$ cat src/rtl/insn_fetch_pkg.sv
// Shared types and constants for the RV32I instruction fetch stage.
package fetch_pkg;

  localparam logic [31:0] NOP_INSN   = 32'h0000_0013;
  localparam logic [31:0] ECALL_INSN = 32'h0000_0073;

  localparam int FETCH_ADDR_W = 9;
  localparam int FETCH_INSN_W = 32;

  typedef enum logic [1:0] {
    RUN,
    HALTED,
    FAULT
  } fetch_state_t;

  typedef enum logic [1:0] {
    IFID_HOLD,
    IFID_BUBBLE,
    IFID_LOAD
  } ifid_ctl_t;

  // Reference layout of the IF/ID register at the default widths
  typedef struct packed {
    logic                    valid;
    logic [FETCH_ADDR_W-1:0] pc;
    logic [FETCH_ADDR_W-1:0] pc_plus4;
    logic [FETCH_INSN_W-1:0] insn;
  } ifid_t;

endpackage

$ cat src/rtl/insn_fetch_if.sv
// Instruction memory port: fetch drives the byte address, memory returns the word.
interface insn_fetch_if #(
  parameter int ADDR_WIDTH = 9,
  parameter int INSN_WIDTH = 32
);
  logic [ADDR_WIDTH-1:0] addr;
  logic [INSN_WIDTH-1:0] insn;

  modport master (output addr, input insn);
  modport slave  (input addr, output insn);
endinterface

$ cat src/rtl/insn_fetch_ifid_reg.sv
// IF/ID pipeline register with hold, bubble and load controls.
module ifid_reg
  import fetch_pkg::*;
#(
  parameter int ADDR_WIDTH = 9,
  parameter int INSN_WIDTH = 32
) (
  input  logic                  clk,
  input  logic                  rst,
  input  ifid_ctl_t             ctl,
  input  logic [ADDR_WIDTH-1:0] load_pc,
  input  logic [INSN_WIDTH-1:0] load_insn,
  output logic                  valid,
  output logic [ADDR_WIDTH-1:0] pc,
  output logic [ADDR_WIDTH-1:0] pc_plus4,
  output logic [INSN_WIDTH-1:0] insn
);

  always_ff @(posedge clk) begin
    if (rst) begin
      valid    <= 1'b0;
      pc       <= '0;
      pc_plus4 <= ADDR_WIDTH'(4);
      insn     <= INSN_WIDTH'(NOP_INSN);
    end else begin
      case (ctl)
        IFID_LOAD: begin
          valid    <= 1'b1;
          pc       <= load_pc;
          pc_plus4 <= load_pc + ADDR_WIDTH'(4);
          insn     <= load_insn;
        end
        // pc fields keep their previous value so bubbles stay deterministic
        IFID_BUBBLE: begin
          valid <= 1'b0;
          insn  <= INSN_WIDTH'(NOP_INSN);
        end
        default: ;
      endcase
    end
  end

endmodule

$ cat src/rtl/insn_fetch.sv
// Fetch stage: owns the PC, next-PC selection and the RUN/HALTED/FAULT sequencing.
//   state  | meaning
//   RUN    | fetching sequentially, honouring stall/flush/redirect
//   HALTED | ECALL captured in IF/ID, PC frozen until a redirect
//   FAULT  | misaligned redirect seen, frozen until reset
module insn_fetch
  import fetch_pkg::*;
#(
  parameter int                    ADDR_WIDTH = 9,
  parameter int                    INSN_WIDTH = 32,
  parameter logic [ADDR_WIDTH-1:0] RESET_PC   = '0
) (
  input  logic                  clk,
  input  logic                  rst,
  insn_fetch_if.master          imem,
  input  logic                  stall,
  input  logic                  flush,
  input  logic                  redirect_valid,
  input  logic [ADDR_WIDTH-1:0] redirect_pc,
  output logic                  ifid_valid,
  output logic [ADDR_WIDTH-1:0] ifid_pc,
  output logic [ADDR_WIDTH-1:0] ifid_pc_plus4,
  output logic [INSN_WIDTH-1:0] ifid_insn,
  output logic                  fetch_fault,
  output logic                  halted
);

  fetch_state_t          state, state_nxt;
  logic [ADDR_WIDTH-1:0] pc, pc_nxt, pc_seq;
  ifid_ctl_t             ifid_ctl;
  logic                  misaligned;

  assign pc_seq     = pc + ADDR_WIDTH'(4);
  assign misaligned = (redirect_pc[1:0] != 2'b00);

  always_ff @(posedge clk) begin
    if (rst) begin
      state <= RUN;
      pc    <= RESET_PC;
    end else begin
      state <= state_nxt;
      pc    <= pc_nxt;
    end
  end

  always_comb begin
    state_nxt = state;
    pc_nxt    = pc;
    ifid_ctl  = IFID_HOLD;
    case (state)
      RUN: begin
        if (redirect_valid) begin
          pc_nxt   = redirect_pc;
          ifid_ctl = IFID_BUBBLE;
          if (misaligned) state_nxt = FAULT;
        end else if (stall) begin
          ifid_ctl = flush ? IFID_BUBBLE : IFID_HOLD;
        end else if (flush) begin
          pc_nxt   = pc_seq;
          ifid_ctl = IFID_BUBBLE;
        end else begin
          pc_nxt   = pc_seq;
          ifid_ctl = IFID_LOAD;
          if (imem.insn == INSN_WIDTH'(ECALL_INSN)) state_nxt = HALTED;
        end
      end
      HALTED: begin
        if (redirect_valid) begin
          pc_nxt    = redirect_pc;
          ifid_ctl  = IFID_BUBBLE;
          state_nxt = misaligned ? FAULT : RUN;
        end else if (flush) begin
          ifid_ctl = IFID_BUBBLE;
        end
      end
      default: ;
    endcase
  end

  assign imem.addr   = pc;
  assign halted      = (state == HALTED);
  assign fetch_fault = (state == FAULT);

  ifid_reg #(
    .ADDR_WIDTH(ADDR_WIDTH),
    .INSN_WIDTH(INSN_WIDTH)
  ) u_ifid (
    .clk      (clk),
    .rst      (rst),
    .ctl      (ifid_ctl),
    .load_pc  (pc),
    .load_insn(imem.insn),
    .valid    (ifid_valid),
    .pc       (ifid_pc),
    .pc_plus4 (ifid_pc_plus4),
    .insn     (ifid_insn)
  );

endmodule

$ cat src/flat_wrapper.sv
// flat-port wrapper written by rule: the top's interface ports become plain ports
module insn_fetch_flat import fetch_pkg::*;
#(
  parameter int                    ADDR_WIDTH = 9,
  parameter int                    INSN_WIDTH = 32,
  parameter logic [ADDR_WIDTH-1:0] RESET_PC   = '0
)
  (clk, rst, stall, flush, redirect_valid, redirect_pc, ifid_valid, ifid_pc, ifid_pc_plus4, ifid_insn, fetch_fault, halted, imem_addr, imem_insn);
  insn_fetch_if #(.ADDR_WIDTH(ADDR_WIDTH), .INSN_WIDTH(INSN_WIDTH)) imem_i ();
  input  logic clk;
  input  logic rst;
  input  logic stall;
  input  logic flush;
  input  logic redirect_valid;
  input  logic [ADDR_WIDTH-1:0] redirect_pc;
  output logic ifid_valid;
  output logic [ADDR_WIDTH-1:0] ifid_pc;
  output logic [ADDR_WIDTH-1:0] ifid_pc_plus4;
  output logic [INSN_WIDTH-1:0] ifid_insn;
  output logic fetch_fault;
  output logic halted;
  output wire logic [$bits(imem_i.addr)-1:0] imem_addr;
  input wire logic [$bits(imem_i.insn)-1:0] imem_insn;
  assign imem_addr = imem_i.addr;
  assign imem_i.insn = imem_insn;
  insn_fetch #(.ADDR_WIDTH(ADDR_WIDTH), .INSN_WIDTH(INSN_WIDTH), .RESET_PC(RESET_PC)) u_core (.clk(clk), .rst(rst), .imem(imem_i), .stall(stall), .flush(flush), .redirect_valid(redirect_valid), .redirect_pc(redirect_pc), .ifid_valid(ifid_valid), .ifid_pc(ifid_pc), .ifid_pc_plus4(ifid_pc_plus4), .ifid_insn(ifid_insn), .fetch_fault(fetch_fault), .halted(halted));
endmodule
$ cat config.mk
export PLATFORM = asap7
export DESIGN_NAME = insn_fetch_flat
export DESIGN_NICKNAME = d
export VERILOG_FILES = /design/src/rtl/insn_fetch_pkg.sv /design/src/rtl/insn_fetch_if.sv /design/src/rtl/insn_fetch_ifid_reg.sv /design/src/rtl/insn_fetch.sv /design/src/flat_wrapper.sv
export SDC_FILE = /design/constraint.sdc
export NUM_CORES = 1
export LEC_CHECK = 0
export ABC_AREA = 1
export BUFFER_PORTS_ARGS = -buffer_cell BUFx2_ASAP7_75t_R
export CAP_MARGIN = 40
export CORE_ASPECT_RATIO = 0.6
export CORE_UTILIZATION = 47
export CORNER = BC
export DETAILED_ROUTE_END_ITERATION = 10
export HOLD_SLACK_MARGIN = 3.0
export PLACE_DENSITY = 0.77
export SLEW_MARGIN = 10
export SYNTH_ARGS = -nofsm -noshare
export SYNTH_HDL_FRONTEND = slang
export SYNTH_SLANG_ARGS = --single-unit
$ cat constraint.sdc
# times in ps, capacitances in fF
create_clock -name clk -period 180 [get_ports clk]
set_input_delay 27 -clock clk [delete_from_list [all_inputs] [get_ports clk]]
set_output_delay 27 -clock clk [all_outputs]
set_load 2 [all_outputs]
==> results of run 1 <==
-- metrics by stage --
step / hold slack [ps] / cells / total power [mW]
floorplan: 31.6 / 343 / 0.884
global placement: 36.0 / 500 / 0.990
detailed placement: 36.8 / 500 / 0.993
CTS: 4.08 / 521 / 1.38
global route: 3.61 / 521 / 1.41
finish: 5.35 / 521 / 1.37
-- worst max-delay path by stage --
stage	startpoint	endpoint	slack [ps]	cells past startpoint
final	u_core.state[1]	u_core.u_ifid.insn[4]	7	7
after global routing	u_core.state[1]	u_core.u_ifid.insn[4]	3	7
after CTS	u_core.state[1]	halted	3	4
after detailed placement	u_core.state[1]	u_core.u_ifid.insn[21]	7	7
after global placement	u_core.state[1]	u_core.u_ifid.insn[13]	11	7
after floorplan	u_core.state[0]	u_core.u_ifid.insn[28]	3	9
-- what timing repair did --
action | CTS | global route
endpoints found under the setup margin | 1 | 1
gates resized for setup | 0 | 1
setup buffers | 1 | 0
hold buffers | 4 | 0
endpoints found under the hold margin | 5 | 0
-- power breakdown --
part / total (mW) / switching, mW / internal, mW
clock network: 0.394 / 0.177 / 0.217
registers: 0.587 / 0.0181 / 0.569
logic: 0.394 / 0.201 / 0.193
-- sequential cells by signal, summed over array words and instances (netlist names) --
name,flops
u_core.u_ifid.insn,32
u_core.imem.addr,9
u_core.u_ifid.pc,9
u_core.u_ifid.pc_plus4,7
u_core.state,2
u_core.u_ifid.valid,1
-- layer usage --
layer  global-route usage  up-vias  wire, um
M4                 0.0436       72       105
M1                      -     1322         -
M3                  0.140      212       369
M6                      0        0         0
M5                 0.0411        0        55
M7                      0        -         0
M2                  0.209     1681       402
-- worst max-delay path, stage by stage, from the launching register on --
cell	delay, ps
DFFHQNx1	42
BUFx3	20
OAI21x1	14
NAND2x2	15
INVx3	14
BUFx6f	20
AO22x1	23
NAND2x1	8
-- kinds of logic after synthesis --
family                 share of synthesized area
AO/OA/AOI/OAI                              0.260
buffers and inverters                      0.119
AND/OR/NAND/NOR                            0.191
flip-flops                                 0.411
XOR/XNOR                                  0.0188
-- placed cells by master, fill, tap and decap left out, types with 2 or more instances in the layout --
| master | instances |
|---|---|
| XOR2x2 | 5 |
| AND2x2 | 35 |
| OA211x2 | 3 |
| AOI21x1 | 7 |
| BUFx4 | 9 |
| INVx3 | 2 |
| NAND3x1 | 4 |
| OAI21x1 | 3 |
| INVx1 | 67 |
| BUFx2 | 114 |
| BUFx6f | 4 |
| AO22x1 | 32 |
| AND3x1 | 3 |
| BUFx3 | 14 |
| INVx2 | 3 |
| OA21x2 | 40 |
| DFFHQNx1 | 60 |
| NOR2x1 | 23 |
| NOR2x2 | 2 |
| BUFx4f | 3 |
| NAND2x1 | 14 |
| AO21x1 | 13 |
-- layout make-up --
type / count / area (sq um)
clock buffers: 16 / 1.72
repair buffers: 129 / 9.90
well taps: 54 / 1.57
flip-flops and latches: 60 / 17.5
fillers: 482 / 35.4
inverters: 72 / 3.25
multi-input cells: 190 / 20.0
==> results.cfg, run 1 <==
[synth]
yosys_most_used_dff = DFFHQNx1
post_synth_inst_count = 343
synth-seq-cells = 60
synth_fp_nets = 389
yosys.cell_count.top_type = INVx1
synthesis.area_per_instance_sq_um = 0.124
synth.top_cell.area_share = 0.411
async_reset_ff_frac = 0
yosysTopAreaCell = DFFHQNx1
seq_area_frac_synth = 0.411
post_synth_num_cell_types = 26
synthesis.yosys.warnings = 1
synth_common_cells = 68 x INVx1, 60 x DFFHQNx1, 40 x OA21x2, 35 x AND2x2, 32 x AO22x1
synth_area_leaders = DFFHQNx1 41%, AO22x1 9.9%, OA21x2 9.6%
synth_area_sq_um = 42.6

[timing]
slew_viol_final = 0
grt_setup_unrepaired = no
finalClockSkew_ps = 2.19
clock.fmax_ghz = 5.78
layout_setup_ws_ps = 6.95
count_of_endpoints_failing_setup_in_the_final_report = 0
tns_ps = 0
timing_worst_slew_pin_value_ps = 56.5
min_period_ps = 173
final-hold-violation-count = 0
max-slew-margin-rel = 0.823
finalCritPeriodShare = 0.961

[worst_setup_path]
crit_type = flip-flop to flip-flop
timing.reg2reg.worst_path_depth = 7
worst-r2r-setup-slack_ps = 7
worst-endpoint-arrival_ps = 206
critical_path.startpoint_type = flip-flop
timing.critical_path.to_type = flip-flop
endpoint_of_the_most_critical_register_to_register_path = u_core.u_ifid.insn[4]
crit_fanout = 17
worst_r2r_startpoint = u_core.state[1]
worst_ep_required_time_ps = 213

[cts]
htreeDepth = 3
clock_path_buffers = 2
cts.sink_count = 60
tritoncts.num_buffers = 9
clkTransAtPathRegs_ps = 15
clk_root_buffer_cell = BUFx4
tritoncts = built
clkLatencyLatePin_ps = 45

[die]
start_util = 0.477
rows = 27
die_outline_area_sq_um = 134
die_width_um = 14.3
top_level_ports = 108
coreArea_sq_um = 89.4
die_height_um = 9.37

[cells_and_area]
syn2layout_area_growth_pct = 26.7
layout.core_utilization = 0.604
number_of_nets_in_the_layout = 508
diode_insertion_count_for_antenna_repair = 0
drive_above_1_share = 0.510
design_area_sq_um = 54.0

[detailed_routing]
detail_route.vias_per_cell = 6.31
routed_wl_um = 932
routed_antenna_nets = 0
dr.pass1.iters = 4
detail_route.iter0.violations = 48
drc = 0
detailroute.via_count = 3287
wl_per_cell_um = 1.79

[place]
place_hpwl_um = 727
placed_cell_area_sq_um = 51.8
portBuffers = 107
pre_cts_slack_ps = 6.57
gp_routability_congestion = 0.576

[pwr]
powerDensity_nw_per_um2 = 25500
worst_ir_drop_vdd_mv = 5.82
cellLeakagePower_nw = 33.4

[grt]
pin_count_of_the_biggest_net_entering_global_routing = 36
gr-usage-all-layers = 0.0876
first_global_vias = 3111
grt-ovfl-total = 0
grt_pass1_wl_um = 1470

[hold_path]
hold_path.class = input pin to flip-flop
worstHoldPathCells = 4
worstHoldStart = redirect_pc[2]
hold_path_end = u_core.imem.addr[2]

[outcome]
run_status = completed

[run]
cap_violations = 0
(Power assumes the default switching activity.)
==> inputs of run 2 (changes only) <==
--- a/config.mk
+++ b/config.mk
@@ -9,11 +9,12 @@
 export BUFFER_PORTS_ARGS = -buffer_cell BUFx2_ASAP7_75t_R
 export CAP_MARGIN = 40
 export CORE_ASPECT_RATIO = 0.6
-export CORE_UTILIZATION = 47
+export CORE_UTILIZATION = 40
 export CORNER = BC
+export CTS_BUF_LIST = BUFx16f_ASAP7_75t_R
 export DETAILED_ROUTE_END_ITERATION = 10
 export HOLD_SLACK_MARGIN = 3.0
-export PLACE_DENSITY = 0.77
+export PLACE_DENSITY = 0.67
 export SLEW_MARGIN = 10
 export SYNTH_ARGS = -nofsm -noshare
 export SYNTH_HDL_FRONTEND = slang
==> run 2 against run 1 <==
Effect of this change:
- critical path type unchanged
- hold slack worse by 0.45 ps
- via count rose by 0.58%
- cell count did not move
- die area grew 14%
- global-route usage shrank 0.86 points
- first-iteration DRC count shrank 79%
- largest cell class unchanged
- clock power increased by 80%
- clock-buffer cell count down 7
- cell area rose by 2.6%
- sequential power increased by 1%
- worst setup slack worse by 2.2 ps
==> results.cfg, run 2 (synthesis results as in run 1) <==
[outcome]
run_status = completed

[timing]
finalClockSkew_ps = 3.01
count_of_endpoints_failing_setup_in_the_final_report = 0
timing_worst_slew_pin_value_ps = 54.6
grt_setup_unrepaired = no
final-hold-violation-count = 0
max-slew-margin-rel = 0.829
finalCritPeriodShare = 0.973
tns_ps = 0
clock.fmax_ghz = 5.71
hold_slack_ps = 4.90
min_period_ps = 175
slew_viol_final = 0

[cells_and_area]
diode_insertion_count_for_antenna_repair = 0
fin_cells = 521
largest_register_ff_count = 32
mostFrequentLayoutCells = 107 x BUFx2, 69 x INVx1, 60 x DFFHQNx1, 40 x OA21x2, 35 x AND2x2
drive_above_1_share = 0.501
multi_input_combinational_cell_area_sq_um = 20.0
number_of_nets_in_the_layout = 504
largest_register = u_core.u_ifid.insn
filler_cell_count = 553
seq_area_sq_um = 17.5
design_area_sq_um = 55.4
final_common_cell = BUFx2
syn2layout_area_growth_pct = 30.0

[place]
portBuffers = 107
place_hpwl_um = 750
place.detailed.instances = 504
gp_routability_congestion = 0.545
placed_cell_area_sq_um = 52.0

[cts]
tritoncts.num_buffers = 9
htreeDepth = 3
cts.repair_timing.setup_buffer_count = 0
tritoncts = built
post_cts_resized = 0
cts-hold-fix-buffers = 0
clkLatencyLatePin_ps = 37
clock_path_buffers = 2
clkTransAtPathRegs_ps = 9
clk_root_buffer_cell = BUFx16f
cts.sink_count = 60

[pwr]
net-switching-power_mw = 0.462
p_comb_frac = 0.232
post-layout-total-power_mw = 1.70
p_seq_frac = 0.350
power.clock.fraction = 0.418
sw_frac_of_total = 0.272
cellLeakagePower_nw = 35.2
powerDensity_nw_per_um2 = 30600
intPower_mw = 1.23
worst_ir_drop_vdd_mv = 9.16

[die]
die_height_um = 9.99
top_level_ports = 108
start_util = 0.409
die_width_um = 15.3
coreArea_sq_um = 104
rows = 29
die_outline_area_sq_um = 153

[grt]
grt_use_m4 = 0.0480
grt_util_m2 = 0.201
gr-usage-m3 = 0.113
gr-max-usage-layer = M2
gr-usage-all-layers = 0.0789
grt_pass1_wl_um = 1490
pin_count_of_the_biggest_net_entering_global_routing = 36
grt-ovfl-total = 0
first_global_vias = 3091

[worst_setup_path]
crit_fanout = 17
crit_type = flip-flop to flip-flop
critical_path.startpoint_type = flip-flop
timing.critical_path.to_type = flip-flop
worst_ep_required_time_ps = 203
worst-endpoint-arrival_ps = 198

[run]
cap_violations = 0

[detailed_routing]
detail_route.vias_per_cell = 6.35
m2_wire_length_um = 441
dr.pass1.iters = 2
detailroute.via_count = 3306
wl_m3_um = 337
routed_antenna_nets = 0
drc = 0
wl_per_cell_um = 1.84
detail_route.iter0.violations = 10
route.m4.wl_um = 129
routed_wl_um = 959

[hold_path]
hold_path.class = input pin to flip-flop
==> run 2: cell types whose count changed in the layout (fill, tap and decap cells not counted) <==
cell | previous run | this run
BUFx12 | 1 | 0
BUFx16f | 0 | 9
BUFx2 | 114 | 107
BUFx4 | 9 | 0
BUFx4f | 3 | 0
INVx1 | 67 | 69
INVx2 | 3 | 6
INVx3 | 2 | 4
==> run 2: critical path, stage by stage (launching register included) <==
cell	delay, ps
DFFHQNx1	44
AND2x4	21
INVx3	7
NOR2x2	10
NAND2x2	11
INVx3	13
BUFx6f	19
AO22x1	23
NAND2x1	8
==> run 2: power by group through the flow <==
stage	Clock, mW	Combinational, mW	Sequential [mW]
after floorplan	0	0.280	0.604
after global placement	0	0.391	0.605
after detailed placement	0	0.392	0.605
after CTS	0.716	0.393	0.594
after global routing	0.733	0.412	0.595
final	0.708	0.393	0.594
==> run 2: layout make-up <==
type / instances / share of cell area
multi-input cells: 190 / 0.362
clock inverters: 7 / 0.00764
flip-flops and latches: 60 / 0.316
inverters: 72 / 0.0585
well taps: 58 / 0.0306
repair buffers: 125 / 0.174
clock buffers: 9 / 0.0521
==> run 2: routing by layer <==
layer	up-vias	share of wire
M4	70	0.13
M2	1677	0.46
M1	1314	-
M5	0	0.053
M3	245	0.35
M6	0	0
M7	-	0
==> run 2: worst paths after layout <==
path	end	start	slack, ps	cells past startpoint
setup reg to reg	u_core.u_ifid.insn[4]	u_core.state[1]	5	8
hold reg to reg	u_core.u_ifid.pc[2]	u_core.u_ifid.pc[2]	39	1
hold / removal	u_core.state[1]	rst	5	2
setup / recovery	u_core.u_ifid.insn[4]	u_core.state[1]	5	8
==> run 2: through the flow <==
step	worst slack, ps	utilization
5_1_grt	0.0166	0.532
2_1_floorplan	2.56	-
3_5_place_dp	9.22	0.500
3_3_place_gp	10.7	0.500
4_1_cts	6.98	0.531
6_report	4.77	0.532
==> inputs of run 3 (changes only) <==
--- a/config.mk
+++ b/config.mk
@@ -13,8 +13,9 @@
 export CORNER = BC
 export CTS_BUF_LIST = BUFx16f_ASAP7_75t_R
 export DETAILED_ROUTE_END_ITERATION = 10
+export GPL_TIMING_DRIVEN = 1
 export HOLD_SLACK_MARGIN = 3.0
-export PLACE_DENSITY = 0.67
+export PLACE_DENSITY = 0.68
 export SLEW_MARGIN = 10
 export SYNTH_ARGS = -nofsm -noshare
 export SYNTH_HDL_FRONTEND = slang
==> run 3 against run 2 <==
Effect of this change:
- register-to-register slack improved by 4 ps
- fmax rose by 2.2%
- global-route usage fell by 0.054 points
- largest cell class unchanged
- highest routed layer unchanged
- combinational power barely moved
- critical path type unchanged
- first-iteration DRC count rose by 110%
- clock power rose by 19%
- sequential cell count did not move
- clock skew fell by 0.057 ps
- cell count fell by 0.38%
==> results.cfg, run 3 (synthesis results as in run 1) <==
[outcome]
run_status = completed

[grt]
gr-usage-all-layers = 0.0784
pin_count_of_the_biggest_net_entering_global_routing = 36
grt_pass1_wl_um = 1480
first_global_vias = 3157
grt-ovfl-total = 0

[detailed_routing]
detail_route.iter0.violations = 21
wl_per_cell_um = 1.84
routed_antenna_nets = 0
route.m4.wl_um = 105
detail_route.vias_per_cell = 6.21
m2_wire_length_um = 424
drc = 0
wl_m3_um = 365
detailroute.via_count = 3223
dr.pass1.iters = 3
routed_wl_um = 955

[cts]
clk_root_buffer_cell = BUFx16f
cts.repair_timing.setup_buffer_count = 0
htreeDepth = 3
clkTransAtPathRegs_ps = 8
clock_path_buffers = 2
tritoncts = built
cts.sink_count = 60
clkLatencyLatePin_ps = 37
cts-hold-fix-buffers = 0
tritoncts.num_buffers = 9
post_cts_resized = 0

[timing]
layout_setup_ws_ps = 8.52
finalCritPeriodShare = 0.953
min_period_ps = 171
slew_viol_final = 0
max-slew-margin-rel = 0.842
tns_ps = 0
finalClockSkew_ps = 2.95
timing_worst_slew_pin_value_ps = 50.6
clock.fmax_ghz = 5.83
final-hold-violation-count = 0
grt_setup_unrepaired = no
count_of_endpoints_failing_setup_in_the_final_report = 0

[die]
die_height_um = 9.99
start_util = 0.409
coreArea_sq_um = 104
die_width_um = 15.3
top_level_ports = 108
rows = 29
die_outline_area_sq_um = 153

[cells_and_area]
syn2layout_area_growth_pct = 31.3
largest_register = u_core.u_ifid.insn
largest_register_ff_count = 32
number_of_nets_in_the_layout = 502
final_common_cell = BUFx2
seq_area_sq_um = 17.5
drive_above_1_share = 0.501
diode_insertion_count_for_antenna_repair = 0
mostFrequentLayoutCells = 107 x BUFx2, 68 x INVx1, 60 x DFFHQNx1, 40 x OA21x2, 35 x AND2x2
design_area_sq_um = 55.9
multi_input_combinational_cell_area_sq_um = 20.0
filler_cell_count = 541

[worst_setup_path]
timing.critical_path.buf_inv = 3
crit_fanout = 18
worst_path_max_delay_cell = DFFHQNx1
worst_ep_required_time_ps = 211
cpLargestDelayFamily = buffers and inverters
critical_path.startpoint_type = flip-flop
worst_path_largest_cell_delay_ps = 40
worst-endpoint-arrival_ps = 202
cp-startpoint = u_core.state[1]
timing.critical_path.to_type = flip-flop
worst_r2r_startpoint = u_core.state[1]
crit_type = flip-flop to flip-flop
critical_path.cell_chain = BUFx3 -> OAI21x1 -> NAND2x2 -> INVx3 -> BUFx6f -> AO22x1 -> AND2x2

[place]
place_hpwl_um = 747
gp_routability_congestion = 0.541
portBuffers = 107
pre_cts_slack_ps = 9.53
placed_cell_area_sq_um = 51.9

[pwr]
cellLeakagePower_nw = 35.8
worst_ir_drop_vdd_mv = 8.03
post-layout-total-power_mw = 1.82
powerDensity_nw_per_um2 = 32600

[hold_path]
hold_path.class = input pin to flip-flop
worstHoldStart = redirect_pc[8]

[run]
cap_violations = 0
## run 3: changes by cell type in the layout (fill, tap and decap cells not counted), sizes merged
cell	change
INV	-2
## run 3: routing by layer
metal  up-vias  track usage  share of wire
M2        1653        0.190           0.44
M1        1310            -              -
M4          70       0.0378           0.11
M5           0       0.0375          0.062
M3         190        0.123           0.38
M6           0            0              0
M7           -            0              0
## run 3: final cells by class
class	instances	area share
well taps	58	0.0302
repair buffers	123	0.170
clock inverters	5	0.00808
inverters	72	0.0579
clock buffers	11	0.0631
flip-flops and latches	60	0.313
multi-input cells	190	0.358
## run 3: metrics by stage
stage	utilization	std cells	hold WS, ps
detailed placement	0.499	503	37.7
global route	0.538	519	7.10
floorplan	-	343	31.6
global placement	0.499	503	38.8
finish	0.538	519	7.68
CTS	0.538	519	5.06
## run 3: final timing paths
check / cells after the start / slack, ps / endpoint
setup reg to reg: 7 / 9 / u_core.u_ifid.insn[19]
hold reg to reg: 1 / 38 / u_core.u_ifid.pc[2]
setup / recovery: 7 / 9 / u_core.u_ifid.insn[19]
hold / removal: 3 / 8 / u_core.imem.addr[8]
## run 3: power by group
group          internal [mW]  switching [mW]
combinational          0.191           0.200
sequential             0.574          0.0174
clock                  0.570           0.269
## run 3: worst reg2reg max path, stage delays in order (launching register included)
cell      delay, ps
DFFHQNx1         40
BUFx3            22
OAI21x1          16
NAND2x2          15
INVx3            14
BUFx6f           20
AO22x1           24
AND2x2           15
